This run uses the IHP SG13G2 PDK with a modified .lib file. The gates' delay, capacitance and power values were changed, so the results differ from those of the original IHP SG13G2. The other PDK files (.lef, .gds, wire RC) are unchanged.

**src/rtl/braille_pkg.sv**
```systemverilog
// Shared types and constants for the Braille quiz controller: FSM states, widths, dot table.
package braille_pkg;

  localparam int DOT_W = 6;
  localparam int IDX_W = 4;
  localparam int CNT_W = 8;

  typedef enum logic [2:0] {
    IDLE,
    FETCH,
    LATCH,
    SHOW,
    RESULT,
    DONE
  } state_t;

  // Index 0..15 = a..p; bit0 = dot1. k..p reuse a..f with dot3 added.
  localparam logic [DOT_W-1:0] DOT_TABLE [16] = '{
    6'h01, 6'h03, 6'h09, 6'h19, 6'h11, 6'h0B, 6'h1B, 6'h13,
    6'h0A, 6'h1A, 6'h05, 6'h07, 6'h0D, 6'h1D, 6'h15, 6'h0F
  };

endpackage

```
**src/rtl/braille_encoder.sv**
```systemverilog
// Letter index to 6-dot Braille cell lookup; purely combinational, zero latency,
// no flow control.
module braille_encoder
  import braille_pkg::*;
(
  input  logic [IDX_W-1:0] idx,
  output logic [DOT_W-1:0] dots
);

  assign dots = DOT_TABLE[idx];

endmodule

```
**src/rtl/braille_quiz_ctrl.sv**
```systemverilog
// Braille quiz session controller: fetches a random letter, shows its cell, scores the answer.
// Latency: game_start edge to first valid target_dots is 3 cycles; no backpressure, inputs are edge events.
// Optional BRAILLE_RETRY_EN: one retry after a wrong first submit in each round.
module braille_quiz_ctrl
  import braille_pkg::*;
#(
  parameter int unsigned NUM_ROUNDS     = 10,
  parameter int unsigned TIMEOUT_CYCLES = 50000000,
  parameter int unsigned RESULT_CYCLES  = 25000000
) (
  input  logic             clk,
  input  logic             rst,
  input  logic             game_start,
  input  logic             submit,
  input  logic [DOT_W-1:0] answer_dots,
  input  logic [IDX_W-1:0] rng_value,
  output logic             rng_start,
  output logic             rng_update,
  output logic [DOT_W-1:0] target_dots,
  output logic [IDX_W-1:0] target_idx,
  output logic             correct,
  output logic             wrong,
  output logic [CNT_W-1:0] score,
  output logic [CNT_W-1:0] round,
  output logic             busy,
  output logic             done
);

  localparam logic [31:0]      TO_LAST     = 32'(TIMEOUT_CYCLES - 1);
  localparam logic [31:0]      RES_LAST    = 32'(RESULT_CYCLES - 1);
  localparam logic [CNT_W-1:0] ROUNDS_LAST = CNT_W'(NUM_ROUNDS);

  state_t           state, state_nxt;
  logic             gs_q, sub_q;
  logic             gs_evt, sub_evt;
  logic [31:0]      timer;
  logic [DOT_W-1:0] enc_dots;
  logic             res_correct, res_retry;
  logic             start_session, latch_idx, timer_clr, enter_res;
  logic             ans_ok, res_ok_nxt, retry_nxt;
`ifdef BRAILLE_RETRY_EN
  logic             retry_used;
`endif

  braille_encoder u_enc (
    .idx  (target_idx),
    .dots (enc_dots)
  );

  assign gs_evt  = game_start & ~gs_q;
  assign sub_evt = submit & ~sub_q;
  assign ans_ok  = (answer_dots == enc_dots);

  always_ff @(posedge clk or negedge rst) begin
    if (!rst) state <= IDLE;
    else      state <= state_nxt;
  end

  always_comb begin
    state_nxt     = state;
    rng_update    = 1'b0;
    start_session = 1'b0;
    latch_idx     = 1'b0;
    timer_clr     = 1'b0;
    enter_res     = 1'b0;
    res_ok_nxt    = 1'b0;
    retry_nxt     = 1'b0;
    case (state)
      IDLE, DONE: begin
        if (gs_evt) begin
          start_session = 1'b1;
          state_nxt     = FETCH;
        end
      end
      FETCH: begin
        rng_update = 1'b1;
        state_nxt  = LATCH;
      end
      LATCH: begin
        latch_idx = 1'b1;
        timer_clr = 1'b1;
        state_nxt = SHOW;
      end
      SHOW: begin
        // Submit takes priority over a timeout landing in the same cycle.
        if (sub_evt) begin
          enter_res  = 1'b1;
          res_ok_nxt = ans_ok;
`ifdef BRAILLE_RETRY_EN
          retry_nxt  = ~ans_ok & ~retry_used;
`endif
          state_nxt  = RESULT;
        end else if (timer == TO_LAST) begin
          enter_res = 1'b1;
          state_nxt = RESULT;
        end
      end
      RESULT: begin
        if (timer == RES_LAST) begin
          timer_clr = 1'b1;
          if (res_retry)                  state_nxt = SHOW;
          else if (round == ROUNDS_LAST)  state_nxt = DONE;
          else                            state_nxt = FETCH;
        end
      end
      default: state_nxt = IDLE;
    endcase
  end

  always_ff @(posedge clk or negedge rst) begin
    if (!rst) begin
      gs_q        <= 1'b0;
      sub_q       <= 1'b0;
      timer       <= '0;
      score       <= '0;
      round       <= '0;
      target_idx  <= '0;
      res_correct <= 1'b0;
      res_retry   <= 1'b0;
    end else begin
      gs_q  <= game_start;
      sub_q <= submit;
      if (timer_clr || enter_res)                timer <= '0;
      else if (state == SHOW || state == RESULT) timer <= timer + 32'd1;
      if (start_session) begin
        score <= '0;
        round <= '0;
      end else if (enter_res && !retry_nxt) begin
        if (round != '1)               round <= round + 1'b1;
        if (res_ok_nxt && score != '1) score <= score + 1'b1;
      end
      if (latch_idx) target_idx <= rng_value;
      if (enter_res) begin
        res_correct <= res_ok_nxt;
        res_retry   <= retry_nxt;
      end
    end
  end

`ifdef BRAILLE_RETRY_EN
  always_ff @(posedge clk or negedge rst) begin
    if (!rst)                        retry_used <= 1'b0;
    else if (latch_idx)              retry_used <= 1'b0;
    else if (enter_res && retry_nxt) retry_used <= 1'b1;
  end
`endif

  assign rng_start   = (state != IDLE);
  assign busy        = (state != IDLE) && (state != DONE);
  assign done        = (state == DONE);
  assign correct     = (state == RESULT) &&  res_correct;
  assign wrong       = (state == RESULT) && !res_correct;
  assign target_dots = (state == SHOW || state == RESULT) ? enc_dots : '0;

endmodule

```
**config.mk**
```make
export PLATFORM = ihp-sg13g2
export DESIGN_NAME = braille_quiz_ctrl
export DESIGN_NICKNAME = d
export VERILOG_FILES = /design/src/rtl/braille_pkg.sv /design/src/rtl/braille_encoder.sv /design/src/rtl/braille_quiz_ctrl.sv
export SDC_FILE = /design/constraint.sdc
export NUM_CORES = 1
export LEC_CHECK = 0
export BUFFER_PORTS_ARGS = -buffer_cell sg13g2_buf_2
export CORE_UTILIZATION = 53
export DETAILED_ROUTE_END_ITERATION = 12
export HOLD_SLACK_MARGIN = 0.12
export LIB_FILES = /design/modified/sg13g2_stdcell_typ_1p20V_25C.lib
export PLACE_DENSITY = 0.79
export SLEW_MARGIN = 30
export SYNTH_ARGS = -nofsm -noshare
export SYNTH_HDL_FRONTEND = slang
export SYNTH_SLANG_ARGS = --single-unit
```
**constraint.sdc**
```tcl
create_clock -name clk -period 2.27 [get_ports clk]
set_input_delay 0.454 -clock clk [delete_from_list [all_inputs] [get_ports clk]]
set_output_delay 0.454 -clock clk [all_outputs]
set_load 0.05 [all_outputs]
```
**ihp-sg13g2_excerpts/config.mk**
```make
# Some lines of ihp-sg13g2/config.mk
# A value set with ?= is a default, which the design's own settings replace.
export DONT_USE_CELLS += \
sg13g2_lgcp_1 \
sg13g2_sighold \
sg13g2_slgcp_1 \
sg13g2_dfrbp_2
export IO_PLACER_V ?= Metal2
export IO_PLACER_H ?= Metal3
export CORE_MARGIN ?= 17.5
export PLACE_DENSITY ?= 0.65
export MIN_ROUTING_LAYER    ?= Metal2
export MAX_ROUTING_LAYER    ?= Metal5
```
**ihp-sg13g2_excerpts/tech.lef**
```lef
# Some lines of ihp-sg13g2/lef/sg13g2_tech.lef
LAYER Metal2
  TYPE ROUTING ;
  DIRECTION VERTICAL ;
  PITCH 0.48 ;
  WIDTH 0.20 ;
END Metal2
LAYER Metal3
  TYPE ROUTING ;
  DIRECTION HORIZONTAL ;
  PITCH 0.42 ;
  WIDTH 0.20 ;
END Metal3
LAYER Metal4
  TYPE ROUTING ;
  DIRECTION VERTICAL ;
  PITCH 0.48 ;
  WIDTH 0.20 ;
END Metal4
LAYER Metal5
  TYPE ROUTING ;
  DIRECTION HORIZONTAL ;
  PITCH 0.42 ;
  WIDTH 0.20 ;
END Metal5
# Some lines of ihp-sg13g2/lef/sg13g2_stdcell.lef
SITE CoreSite
  CLASS CORE ;
  SIZE 0.48 BY 3.78 ;
END CoreSite
```
**ihp-sg13g2_excerpts/setRC.tcl**
```tcl
# Some lines of ihp-sg13g2/setRC.tcl
# kohm/um and pF/um, for estimates until the routed wires are extracted.
set_layer_rc -layer Metal2 -resistance 2.53519E-03 -capacitance 1.69121E-04
set_layer_rc -layer Metal3 -resistance 1.54329E-03 -capacitance 1.82832E-04
set_layer_rc -layer Metal4 -resistance 6.31424E-04 -capacitance 1.66454E-04
set_layer_rc -layer Metal5 -resistance 6.84051E-04 -capacitance 8.57431E-05
set_wire_rc -signal -resistance 2.07259E-03 -capacitance 1.73072E-04
set_wire_rc -clock -resistance 2.48603E-03 -capacitance 1.44812E-04
```
**ihp-sg13g2_excerpts/modified/cells.lib**
```liberty
/* Modified .lib (not the original IHP SG13G2 values) */
/* An excerpt, not the whole library; the values are the modified ones that the flow read. Cells:
   for some kinds of gate, the type with the most total area after synthesis. Some cells of the
   worst setup path after layout are included. Delay tables are given for some arcs of that path,
   cut to the rows and columns near its slews and loads. Further tables are examples, with their
   first few index points only. Everything else is left out. */
/* /design/modified/sg13g2_stdcell_typ_1p20V_25C.lib (modified) */
library (sg13g2_stdcell_typ_1p20V_25C) {
  delay_model : table_lookup;
  capacitive_load_unit (1,pf);
  leakage_power_unit : "1pW";
  time_unit : "1ns";
  voltage_unit : "1V";
  nom_voltage : 1.2;
  power_lut_template (POWER_7x7ds1) {
    variable_1 : input_transition_time;
    variable_2 : total_output_net_capacitance;
  }
  lu_table_template (TIMING_DELAY_7x7ds1) {
    variable_1 : input_net_transition;
    variable_2 : total_output_net_capacitance;
  }
  power_lut_template (passive_POWER_7x1ds1) {
    variable_1 : input_transition_time;
  }
  cell (sg13g2_a221oi_1) {
    area : 14.5152;
    cell_leakage_power : 145.228;
    pin (Y) {
      direction : "output";
      function : "!((A1*A2)+(B1*B2)+C1)";
      max_capacitance : 0.3;
      timing () {
        related_pin : "A1";
        timing_sense : negative_unate;
        timing_type : combinational;
        cell_rise (TIMING_DELAY_7x7ds1) {
          index_1 ("0.0186, 0.0966, 0.174");
          index_2 ("0.001, 0.0234");
          values ( \
            "0.198629, 0.571671", \
            "0.251355, 0.628308", \
            "0.287948, 0.671001" \
          );
        }
      }
    }
    pin (A1) {
      direction : "input";
      capacitance : 0.00219525;
    }
    pin (A2) {
      direction : "input";
      capacitance : 0.00222183;
    }
    pin (B1) {
      direction : "input";
      capacitance : 0.00216415;
    }
    pin (B2) {
      direction : "input";
      capacitance : 0.00223524;
    }
    pin (C1) {
      direction : "input";
      capacitance : 0.00211337;
    }
  }
  cell (sg13g2_and4_1) {
    area : 14.5152;
    cell_leakage_power : 142.794;
    pin (X) {
      direction : "output";
      function : "(A*B*C*D)";
      max_capacitance : 0.3;
      timing () {
        related_pin : "A";
        timing_sense : positive_unate;
        timing_type : combinational;
        cell_rise (TIMING_DELAY_7x7ds1) {
          index_1 ("0.0186, 0.0966");
          index_2 ("0.001, 0.0234");
          values ( \
            "0.192293, 0.332338", \
            "0.243123, 0.384328" \
          );
        }
      }
    }
    pin (A) {
      direction : "input";
      capacitance : 0.00229868;
    }
    pin (B) {
      direction : "input";
      capacitance : 0.00242092;
    }
    pin (C) {
      direction : "input";
      capacitance : 0.00241645;
    }
    pin (D) {
      direction : "input";
      capacitance : 0.00242418;
    }
  }
  cell (sg13g2_buf_1) {
    area : 7.2576;
    cell_leakage_power : 71.7061;
    pin (X) {
      direction : "output";
      function : "A";
      max_capacitance : 0.3;
    }
    pin (A) {
      direction : "input";
      capacitance : 0.00194652;
    }
  }
  cell (sg13g2_buf_2) {
    area : 9.072;
    pin (X) {
      direction : "output";
      function : "A";
      max_capacitance : 0.6;
      timing () {
        related_pin : "A";
        timing_sense : positive_unate;
        timing_type : combinational;
        cell_fall (TIMING_DELAY_7x7ds1) {
          index_1 ("0.174, 0.3294");
          index_2 ("0.001, 0.0468");
          values ( \
            "0.167231, 0.256552", \
            "0.213671, 0.309557" \
          );
        }
      }
    }
    pin (A) {
      direction : "input";
      capacitance : 0.00225256;
    }
  }
  cell (sg13g2_dfrbpq_1) {
    area : 48.9888;
    cell_leakage_power : 709.617;
    pin (Q) {
      direction : "output";
      function : "IQ";
      max_capacitance : 0.3;
      timing () {
        related_pin : "CLK";
        timing_sense : non_unate;
        timing_type : rising_edge;
        cell_rise (TIMING_DELAY_7x7ds1) {
          index_1 ("0.0186, 0.0966, 0.174");
          index_2 ("0.001, 0.0234");
          values ( \
            "0.207895, 0.294669", \
            "0.257864, 0.345404", \
            "0.292004, 0.379383" \
          );
        }
      }
    }
    pin (CLK) {
      direction : "input";
      capacitance : 0.00252041;
      internal_power () {
        rise_power (passive_POWER_7x1ds1) {
          index_1 ("0.0186, 0.0966, 0.174");
          values ( \
            "0.00983165, 0.00948784, 0.00951134" \
          );
        }
      }
    }
    pin (D) {
      direction : "input";
      capacitance : 0.00129185;
    }
    pin (RESET_B) {
      direction : "input";
      capacitance : 0.00462886;
    }
    ff (IQ,IQN) {
      clear : "RESET_B'";
      clocked_on : "CLK";
      next_state : "D";
    }
  }
  cell (sg13g2_inv_1) {
    area : 5.4432;
    cell_leakage_power : 69.3035;
    pin (Y) {
      direction : "output";
      function : "!(A)";
      max_capacitance : 0.3;
      timing () {
        related_pin : "A";
        timing_sense : negative_unate;
        timing_type : combinational;
        cell_rise (TIMING_DELAY_7x7ds1) {
          index_1 ("0.0186, 0.0966, 0.174");
          index_2 ("0.001, 0.0234");
          values ( \
            "0.034343, 0.141778", \
            "0.0665218, 0.212723", \
            "0.082597, 0.26892" \
          );
        }
      }
    }
    pin (A) {
      direction : "input";
      capacitance : 0.0025807;
    }
  }
  cell (sg13g2_mux2_1) {
    area : 18.144;
    cell_leakage_power : 192.144;
    pin (X) {
      direction : "output";
      function : "(!S*A0)+(S*A1)";
      max_capacitance : 0.3;
      timing () {
        related_pin : "A0";
        timing_sense : positive_unate;
        timing_type : combinational;
        cell_rise (TIMING_DELAY_7x7ds1) {
          index_1 ("0.0186, 0.0966");
          index_2 ("0.001, 0.0234, 0.039");
          values ( \
            "0.0917597, 0.173782, 0.225339", \
            "0.133007, 0.215416, 0.267085" \
          );
        }
      }
    }
    pin (A0) {
      direction : "input";
      capacitance : 0.00194638;
    }
    pin (A1) {
      direction : "input";
      capacitance : 0.00201923;
    }
    pin (S) {
      direction : "input";
      capacitance : 0.00353522;
    }
  }
  cell (sg13g2_nand2_1) {
    area : 7.2576;
    cell_leakage_power : 75.5584;
    pin (Y) {
      direction : "output";
      function : "!(A*B)";
      max_capacitance : 0.3;
      internal_power () {
        related_pin : "B";
        rise_power (POWER_7x7ds1) {
          index_1 ("0.0186, 0.0966, 0.174");
          index_2 ("0.001, 0.0234");
          values ( \
            "0.00178388, 0.0019188", \
            "0.00164437, 0.00179431", \
            "0.00175076, 0.00173792" \
          );
        }
      }
    }
    pin (A) {
      direction : "input";
      capacitance : 0.00227988;
    }
    pin (B) {
      direction : "input";
      capacitance : 0.00235271;
    }
  }
  cell (sg13g2_nand4_1) {
    area : 10.8864;
    pin (Y) {
      direction : "output";
      function : "!(A*B*C*D)";
      max_capacitance : 0.3;
      timing () {
        related_pin : "B";
        timing_sense : negative_unate;
        timing_type : combinational;
        cell_fall (TIMING_DELAY_7x7ds1) {
          index_1 ("0.0966, 0.174, 0.3294, 0.6408");
          index_2 ("0.001, 0.0234");
          values ( \
            "0.182556, 0.528703", \
            "0.217208, 0.585799", \
            "0.267276, 0.689637", \
            "0.337744, 0.861963" \
          );
        }
      }
    }
    pin (A) {
      direction : "input";
      capacitance : 0.00226811;
    }
    pin (B) {
      direction : "input";
      capacitance : 0.00237817;
    }
    pin (C) {
      direction : "input";
      capacitance : 0.00239297;
    }
    pin (D) {
      direction : "input";
      capacitance : 0.00236948;
    }
  }
  cell (sg13g2_nor2_1) {
    area : 7.2576;
    cell_leakage_power : 57.2172;
    pin (Y) {
      direction : "output";
      function : "!(A+B)";
      max_capacitance : 0.3;
      internal_power () {
        related_pin : "B";
        rise_power (POWER_7x7ds1) {
          index_1 ("0.0186, 0.0966");
          index_2 ("0.001, 0.0234");
          values ( \
            "0.00210409, 0.00249764", \
            "0.00202551, 0.00225905" \
          );
        }
      }
    }
    pin (A) {
      direction : "input";
      capacitance : 0.00276702;
    }
    pin (B) {
      direction : "input";
      capacitance : 0.00265634;
    }
  }
  cell (sg13g2_nor4_2) {
    area : 21.7728;
    pin (Y) {
      direction : "output";
      function : "!(A+B+C+D)";
      max_capacitance : 0.6;
      timing () {
        related_pin : "D";
        timing_sense : negative_unate;
        timing_type : combinational;
        cell_rise (TIMING_DELAY_7x7ds1) {
          index_1 ("0.0966, 0.174, 0.3294");
          index_2 ("0.001, 0.0468");
          values ( \
            "0.100383, 0.424016", \
            "0.121116, 0.45569", \
            "0.150114, 0.522452" \
          );
        }
      }
    }
    pin (A) {
      direction : "input";
      capacitance : 0.00524058;
    }
    pin (B) {
      direction : "input";
      capacitance : 0.00520262;
    }
    pin (C) {
      direction : "input";
      capacitance : 0.00516157;
    }
    pin (D) {
      direction : "input";
      capacitance : 0.00503591;
    }
  }
  cell (sg13g2_o21ai_1) {
    area : 9.072;
    cell_leakage_power : 117.775;
    pin (Y) {
      direction : "output";
      function : "!((A1+A2)*B1)";
      max_capacitance : 0.3;
      timing () {
        related_pin : "A1";
        timing_sense : negative_unate;
        timing_type : combinational;
        cell_rise (TIMING_DELAY_7x7ds1) {
          index_1 ("0.0186, 0.0966");
          index_2 ("0.001, 0.0234, 0.039");
          values ( \
            "0.0949149, 0.31755, 0.469997", \
            "0.135395, 0.363565, 0.516414" \
          );
        }
      }
    }
    pin (A1) {
      direction : "input";
      capacitance : 0.00249495;
    }
    pin (A2) {
      direction : "input";
      capacitance : 0.00247204;
    }
    pin (B1) {
      direction : "input";
      capacitance : 0.00237513;
    }
  }
  cell (sg13g2_or2_1) {
    area : 9.072;
    cell_leakage_power : 136.725;
    pin (X) {
      direction : "output";
      function : "(A+B)";
      max_capacitance : 0.3;
    }
    pin (A) {
      direction : "input";
      capacitance : 0.00185156;
    }
    pin (B) {
      direction : "input";
      capacitance : 0.00172284;
    }
  }
  cell (sg13g2_or4_1) {
    area : 14.5152;
    pin (X) {
      direction : "output";
      function : "(A+B+C+D)";
      max_capacitance : 0.3;
      timing () {
        related_pin : "D";
        timing_sense : positive_unate;
        timing_type : combinational;
        cell_fall (TIMING_DELAY_7x7ds1) {
          index_1 ("0.0186, 0.0966");
          index_2 ("0.001, 0.0234");
          values ( \
            "0.239219, 0.386646", \
            "0.283179, 0.431208" \
          );
        }
      }
    }
    pin (A) {
      direction : "input";
      capacitance : 0.00194089;
    }
    pin (B) {
      direction : "input";
      capacitance : 0.00187286;
    }
    pin (C) {
      direction : "input";
      capacitance : 0.00184829;
    }
    pin (D) {
      direction : "input";
      capacitance : 0.00178672;
    }
  }
  cell (sg13g2_tielo) {
    area : 7.2576;
    cell_leakage_power : 44.543;
    pin (L_LO) {
      direction : "output";
      function : "0";
    }
  }
  cell (sg13g2_xnor2_1) {
    area : 14.5152;
    cell_leakage_power : 216.191;
    pin (Y) {
      direction : "output";
      function : "!(A^B)";
      max_capacitance : 0.3;
      timing () {
        related_pin : "A";
        timing_sense : non_unate;
        timing_type : combinational;
        cell_rise (TIMING_DELAY_7x7ds1) {
          index_1 ("0.0186, 0.0966");
          index_2 ("0.001, 0.0234, 0.039");
          values ( \
            "0.103353, 0.354188, 0.525059", \
            "0.155682, 0.415308, 0.58687" \
          );
        }
      }
    }
    pin (A) {
      direction : "input";
      capacitance : 0.00500339;
    }
    pin (B) {
      direction : "input";
      capacitance : 0.0045286;
    }
  }
}
```
(results with the modified .lib)
Yosys cells after proc, flatten, opt, wreduce, memory -nomap -nowiden
Memory sizes are Yosys's and may differ from the RTL's.
Index checks and enable logic that the tools add are counted.
Cells by class
  eq/ne operators: 15
  muxes and demuxes: 28
  add/sub/neg operators: 3
  $lt $le $gt $ge: 1
  bitwise logic cells: 5
  reduce and logical (&&, ||, !) cells: 17
Operators with widths (number)
  $mux 32: 2
  $mux 8: 6
  $add 32x1->32 const B: 1
  $eq 32x25->1 const B: 1
  $eq 32x26->1 const B: 1
  $mux 6: 3
  $add 8x1->8 const B: 2
  $ne 8x8->1 const B: 2
  $mux 3: 5
  $pmux 3 s5: 1
  $mux 1: 10
  $eq 8x4->1 const B: 1
  $reduce_bool 2->1: 4
  $eq 3x2->1 const B: 2
  $eq 3x3->1 const B: 2
  $eq 6x6->1: 1
  $ne 3x3->1 const B: 2
  $ge 5x5->1 const B: 1
  $not 4->5: 1
  $logic_and 1x1->1: 4
  $ne 2x2->1 const B: 2
  $reduce_and 2->1: 2
  $eq 3x1->1 const B: 1
  $logic_not 3->1: 1
  8 further kinds: 11
Storage, ports and cells
  bits in read-only memories: 96
  logic and storage cells: 78
  output and inout port bits: 32
  input port bits: 14
  memories: 1
  register bits after elaboration: 58
Memories
  (name not given): depth 16, width 6, rd ports 1, clocked after memory_dff 0, wr ports 0, line braille_encoder.sv:10  | assign dots = DOT_TABLE[idx];

Depth between registers and ports, before layout
  word-level depth: 11
  depth in mapped cells: 10
  mapped depth without buffers: 6

Modules after synthesis
Synthesis repeated with hierarchy kept, for this count alone.
Second synthesis, totals
  cells, all modules: 351
  area total of the unflattened synthesis: 5764.3 µm²
By module, submodules not included
  braille_quiz_ctrl: area an instance 5535.7 µm², times used 1, cells an instance 330, seq. area each 2841.4 µm²
  braille_encoder: area an instance 228.6 µm², times used 1, cells an instance 21, seq. area each 0.0 µm²

Worst setup path after synthesis
No wires, ideal clock.
  path kind: register -> register
  start point: register target_idx[1]
  end point: register score[2]
  period minus slack after synthesis: 2.350 ns
  setup slack: -0.080 ns
  stages on the path, launching flop included: 8
  data required time: 2.049 ns
  arrival time: 2.129 ns
  path buffers: 1
  library setup time: 0.221 ns
  cells stage by stage: dfrbpq_1 xnor2_1 mux2_1 or2_1 a221oi_1 buf_2 nand4_1 a221oi_1
Between the ends
  word-level cells in the longest chain between the ends: 10
Ends and longest elaborated chain
  start, declared: line braille_quiz_ctrl.sv:20  | output logic [IDX_W-1:0] target_idx,
  start signal, assigned: line braille_quiz_ctrl.sv:132  | if (latch_idx) target_idx <= rng_value;
  $not 4->5 (implied by the code): line braille_encoder.sv:10
  $mem_v2 16x6
  $mux 6 (implied by the code) (2 in a row): line braille_encoder.sv:10
  $eq 6x6->1: line braille_quiz_ctrl.sv:52  | assign ans_ok = (answer_dots == enc_dots);
  $mux 1: line braille_quiz_ctrl.sv:86  | if (sub_evt) begin
  $mux 1: line braille_quiz_ctrl.sv:68  | case (state)
  $logic_and 1x1->1: line braille_quiz_ctrl.sv:130  | if (res_ok_nxt && score != '1) score <= score + 1'b1;
  $reduce_bool 2->1 (no source line)
  $reduce_and 2->1 (no source line)
  end signal, assigned: line braille_quiz_ctrl.sv:130
  end, declared: line braille_quiz_ctrl.sv:23  | output logic [CNT_W-1:0] score,
No other way between the ends. The select of a mux whose other input is x is not followed.
A chain may end at the register's enable or synchronous reset.

Worst setup path after layout
  start point: register timer[5]
  end point: register timer[30]
Between the ends
  word-level cells in the longest chain between the ends: 6
  elaborated cells on any way between the ends: 12
  classes of those cells: add/sub: 1; eq/ne: 2; mux: 7; reduce/logical: 2
Ends and longest elaborated chain
  start, declared: line braille_quiz_ctrl.sv:36  | logic [31:0] timer;
  start signal, assigned: line braille_quiz_ctrl.sv:124  | else if (state == SHOW || state == RESULT) timer <= timer + 32'd1;
  branches (longest 6 deep; another with $add 32x1->32)
Parallel ways; which one is timed is not known. The select of a mux whose other input is x is not followed.

Use of the excerpt's cells after synthesis
Cells by type
  dfrbpq_1: number 58, area of all instances 2841.4 µm²
  nor2_1: number 50, area of all instances 362.9 µm²
  nand2_1: number 30, area of all instances 217.7 µm²
  xnor2_1: number 15, area of all instances 217.7 µm²
  nand4_1: number 19, area of all instances 206.8 µm²
  buf_1: number 25, area of all instances 181.4 µm²
  a221oi_1: number 12, area of all instances 174.2 µm²
  mux2_1: number 9, area of all instances 163.3 µm²
  o21ai_1: number 16, area of all instances 145.2 µm²
  inv_1: number 25, area of all instances 136.1 µm²
  and4_1: number 9, area of all instances 130.6 µm²
  or2_1: number 8, area of all instances 72.6 µm²
  buf_2: number 5, area of all instances 45.4 µm²
  or4_1: number 3, area of all instances 43.5 µm²
  nor4_2: number 1, area of all instances 21.8 µm²
  tielo: number 1, area of all instances 7.3 µm²
  other types (22): number 155, area of all instances 1700.0 µm²
  total: number 441, area of all instances 6667.8 µm²

Cell delays on the worst setup path of the routed design
Loads are pin plus wire capacitance. Wire resistance can move a delay away from a plain table lookup.
Launch
  path kind: register -> register
  clock arrival at the launching flip-flop: 0.4490 ns
Arcs
  dfrbpq_1: timing arc CLK -> Q, edge in and out rise -> rise, wire delay to the input 0.0000 ns, slew at the input 0.0447 ns, fanout 2, load capacitance 0.0067 pF, arc delay 0.2469 ns
  nand4_1: timing arc D -> Y, edge in and out rise -> fall, wire delay to the input 0.0000 ns, slew at the input 0.0503 ns, fanout 2, load capacitance 0.0079 pF, arc delay 0.2797 ns
  buf_2: timing arc A -> X, edge in and out fall -> fall, wire delay to the input 0.0001 ns, slew at the input 0.2296 ns, fanout 4, load capacitance 0.0133 pF, arc delay 0.2084 ns
  or4_1: timing arc D -> X, edge in and out fall -> fall, wire delay to the input 0.0001 ns, slew at the input 0.0550 ns, fanout 4, load capacitance 0.0157 pF, arc delay 0.3566 ns
  buf_1: timing arc A -> X, edge in and out fall -> fall, wire delay to the input 0.0001 ns, slew at the input 0.1437 ns, fanout 1, load capacitance 0.0048 pF, arc delay 0.1483 ns
  or3_2: timing arc B -> X, edge in and out fall -> fall, wire delay to the input 0.0000 ns, slew at the input 0.0400 ns, fanout 3, load capacitance 0.0199 pF, arc delay 0.3527 ns
  nor4_2: timing arc D -> Y, edge in and out fall -> rise, wire delay to the input 0.0004 ns, slew at the input 0.1138 ns, fanout 1, load capacitance 0.0068 pF, arc delay 0.1459 ns
  nand4_1: timing arc B -> Y, edge in and out rise -> fall, wire delay to the input 0.0001 ns, slew at the input 0.1810 ns, fanout 1, load capacitance 0.0039 pF, arc delay 0.2673 ns
  nand3_1: timing arc A -> Y, edge in and out fall -> rise, wire delay to the input 0.0000 ns, slew at the input 0.1871 ns, fanout 1, load capacitance 0.0028 pF, arc delay 0.1336 ns
At the end point
  arrival time: 2.5894 ns
  data required time: 2.5410 ns
  setup slack: -0.0484 ns

(results with the modified .lib)
==> flow_summary.ini <==
[clock_network]
tritoncts = built
cts_buffers = 17
insertion_delay_ns = 0.46
cts.sinks = 58
clock_path_buffers = 2
cts-root-buf = buf_4
clk_pin_slew_worst_paths_ns = 0.04
cts_max_level = 4

[job]
max_cap_violations = 0

[setup_path]
cp_slowest_cell = or4_1
arrival_ns = 2.59
crit_top_cell = nand4_1
cp_cell_sequence = nand4_1 > buf_2 > or4_1 > buf_1 > or3_2 > nor4_2 > nand4_1 > nand3_1
end_kind = register
worstSetupStartpointType = register
worstPathRequired_ns = 2.54
slowest_delay_ns = 0.36
rrSetupSlack_ns = -0.05
path_max_fanout = 4
worstSetupPathType = reg -> reg

[min_path]
hold_path.class = in -> reg

[floorplan]
rows = 29
initial_core_util = 0.544
die_w_um = 147
die_area_um2 = 21700
pin_count = 46
coreArea_um2 = 12300
fp.dieH_um = 147
n_tap_cell = 0

[detailed_routing]
drtPass1Iterations = 5
wire_per_inst_um = 22.8
drt-total-wl_mm = 12.7
drtIter0Drc = 304
vias = 3457
ant_nets = 0
drc = 0
vias_per_cell = 6.18

[synthesis]
synth.top_cell.area_share = 0.426
synth_xor_area_frac = 0.0610
syn_area_um2 = 6670
ys_seq_area_frac = 0.426
syn_inst = 441
ys_ff_latch = 58
ys_types = 38
avgSynthCellArea_um2 = 15.1
synthTopCellsByArea = dfrbpq_1 43%, nor2_1 5.4%, nand2_1 3.3%, xnor2_1 3.3%, nand3_1 3.3%
synth_warnings = 1
synth_compound_area_frac = 0.0805
synthMuxAreaShare = 0.0245
yosysTopAreaCell = dfrbpq_1
synthesis.nets = 455
synth_comb_area_leader = simple AND/OR/NAND/NOR gates
synthSimpleGateAreaFrac = 0.322

[sta]
slew_headroom = 0.830
slew_violations = 0
setup-violations-final = 5
fin_crit_ns = 2.32
finalHoldViolCount = 0
skew_ns = 0.00997
setup_tns_ns = -0.0909
timing.fmax_ghz = 0.431
setup_ws_ns = -0.0484
rsz0062_at_grt = yes
fin_crit_sh = 1.02
drv_fanout = 1
hold_slack_ns = 0.244
tightestPinTransition_ns = 0.427

[finish]
antennaDiodeCount = 0
drive_gt1_frac = 0.213
finalInstanceArea_um2 = 7950
num-fill-cells = 628
nets = 569
area_growth_pct = 19.2
stdcell_count = 559

[grt]
overflow = 0
grt_pass1_wl_mm = 20.0
grtUsageTotal = 0.0802
grt_pass1_vias = 3265
antenna_found_initial = 0
grt_max_degree = 17

[pwr]
power_mw = 3.58
p_leak_nw = 261
p_per_area_nw_per_um2 = 450
clkPwrFrac = 0.183
switchingPower_mw = 1.29
switching_share = 0.361
pwr-share-comb = 0.374
p_int_mw = 2.29
seq_power_share = 0.444
irDropWorstVdd_v = 0.00809

[placement]
place_area_um2 = 7150
port_buffers = 44
post-dp-hpwl_mm = 9.47
dp_cells = 513
gp_congestion = 0.467

[run_status]
outcome = finished, violations left
violations = fanout limit, setup timing
Yosys cell counts:
library cell  number
nand2_2            2
nand2_1           30
xnor2_1           15
buf_4              6
a21oi_2            1
nor2b_1           23
or4_1              3
a21oi_1           13
a221oi_1          12
or2_2              1
nand2b_1           6
buf_2              5
nor3_1            18
and3_1             5
nand3_1           24
inv_1             25
a22oi_1            2
o21ai_1           16
mux2_1             9
buf_1             25
tielo              1
dfrbpq_1          58
nand4_1           19
or3_2              1
nor2_2             2
xor2_1            13
a21o_1             5
or2_1              8
and4_1             9
nand3b_1           3
nor3_2             1
buf_8              5
and2_1             9
nor4_2             1
nor2_1            50
and4_2             1
or3_1              4
nor4_1            10
cell usage in the layout, fill, tap and decap left out, drive strengths merged:
cell,netlist,final
a221oi,12,12
nand3,24,24
and3,5,5
nor4,11,11
or3,5,5
xor2,13,13
or2,9,9
a21o,5,5
nor3,19,19
nand2b,6,6
a22oi,2,2
and4,10,10
and2,9,9
nor2b,23,23
nand2,32,32
nand4,19,19
o21ai,16,16
dlygate4sd3,0,2
xnor2,15,15
or4,3,3
a21oi,14,14
inv,25,31
tielo,1,1
nor2,52,52
buf,41,151
dfrbpq,58,58
mux2,9,9
nand3b,3,3
critical path: cells and delay by family, from the launching register on:
| kind | cells | cell delay [ns] |
|---|---|---|
| AND/OR/NAND/NOR | 6 | 1.54 |
| flip-flops | 1 | 0.25 |
| buffers and inverters | 2 | 0.36 |
path summary, 6_finish.rpt:
| kind | from | endpoint | depth (start not counted) |
|---|---|---|---|
| max | timer[5]$_DFFE_PN0P_ | timer[30]$_DFFE_PN0P_ | 8 |
| min | rng_value[2] | target_idx[2]$_DFFE_PN0P_ | 2 |
| max reg2reg | timer[5]$_DFFE_PN0P_ | timer[30]$_DFFE_PN0P_ | 8 |
| min reg2reg | timer[15]$_DFFE_PN0P_ | timer[15]$_DFFE_PN0P_ | 2 |
| max in group asynchronous | rst | target_idx[2]$_DFFE_PN0P_ | 3 |
| min in group asynchronous | rst | timer[28]$_DFFE_PN0P_ | 1 |
logic make-up (layout without fill, tap and decap cells):
kind of cell	after synthesis	in the layout
AND/OR/NAND/NOR	230	230
flip-flops	58	58
AO/OA/AOI/OAI	49	49
other	1	1
multiplexers	9	9
buffers and inverters	66	184
XOR/XNOR	28	28
state kept, by name (all words and copies together), names as in the netlist:
register     flops
gs_q             1
sub_q            1
state            3
target_idx       4
timer           32
res_correct      1
round            8
score            8
final cells by class:
| type | instances | area, um2 | area share |
|---|---|---|---|
| Multi-Input combinational cell | 316 | 3350 | 0.422 |
| Sequential cell | 58 | 2860 | 0.360 |
| Timing Repair Buffer | 136 | 1170 | 0.147 |
| Clock buffer | 17 | 392 | 0.0493 |
| Inverter | 25 | 136 | 0.0171 |
| Clock inverter | 6 | 32.7 | 0.00411 |
| Tie cell | 1 | 7.26 | 0.000913 |
power groups by stage:
| stage | Sequential, mW | Combinational, mW | Clock, mW |
|---|---|---|---|
| floorplan | 1.72 | 0.759 | 0 |
| global placement | 1.59 | 1.18 | 0 |
| detailed placement | 1.60 | 1.22 | 0 |
| CTS | 1.58 | 1.29 | 0.667 |
| global route | 1.61 | 1.48 | 0.722 |
| finish | 1.59 | 1.34 | 0.654 |
per-stage QoR:
step,util,worst slack [ns]
global route,0.648,-0.208
floorplan,-,0.0155
global placement,0.583,-0.0226
finish,0.648,-0.0484
CTS,0.630,-0.0385
detailed placement,0.583,-0.0928
layer usage:
layer | vias to the layer above | wire length (um) | track usage
Metal2 | 1523 | 6830 | 0.215
Metal5 | - | 1 | 0
Metal3 | 132 | 5290 | 0.118
Metal4 | 2 | 614 | 0.000213
Metal1 | 1800 | - | -
timing repair:
action                                  CTS  global route
pin swaps                                13            29
hold endpoints to repair                  1             1
endpoints found under the setup margin   17            57
setup buffers                            12            13
resized for setup                        13            33
hold buffers                              1             1
Power figures use the tool's default switching activity.
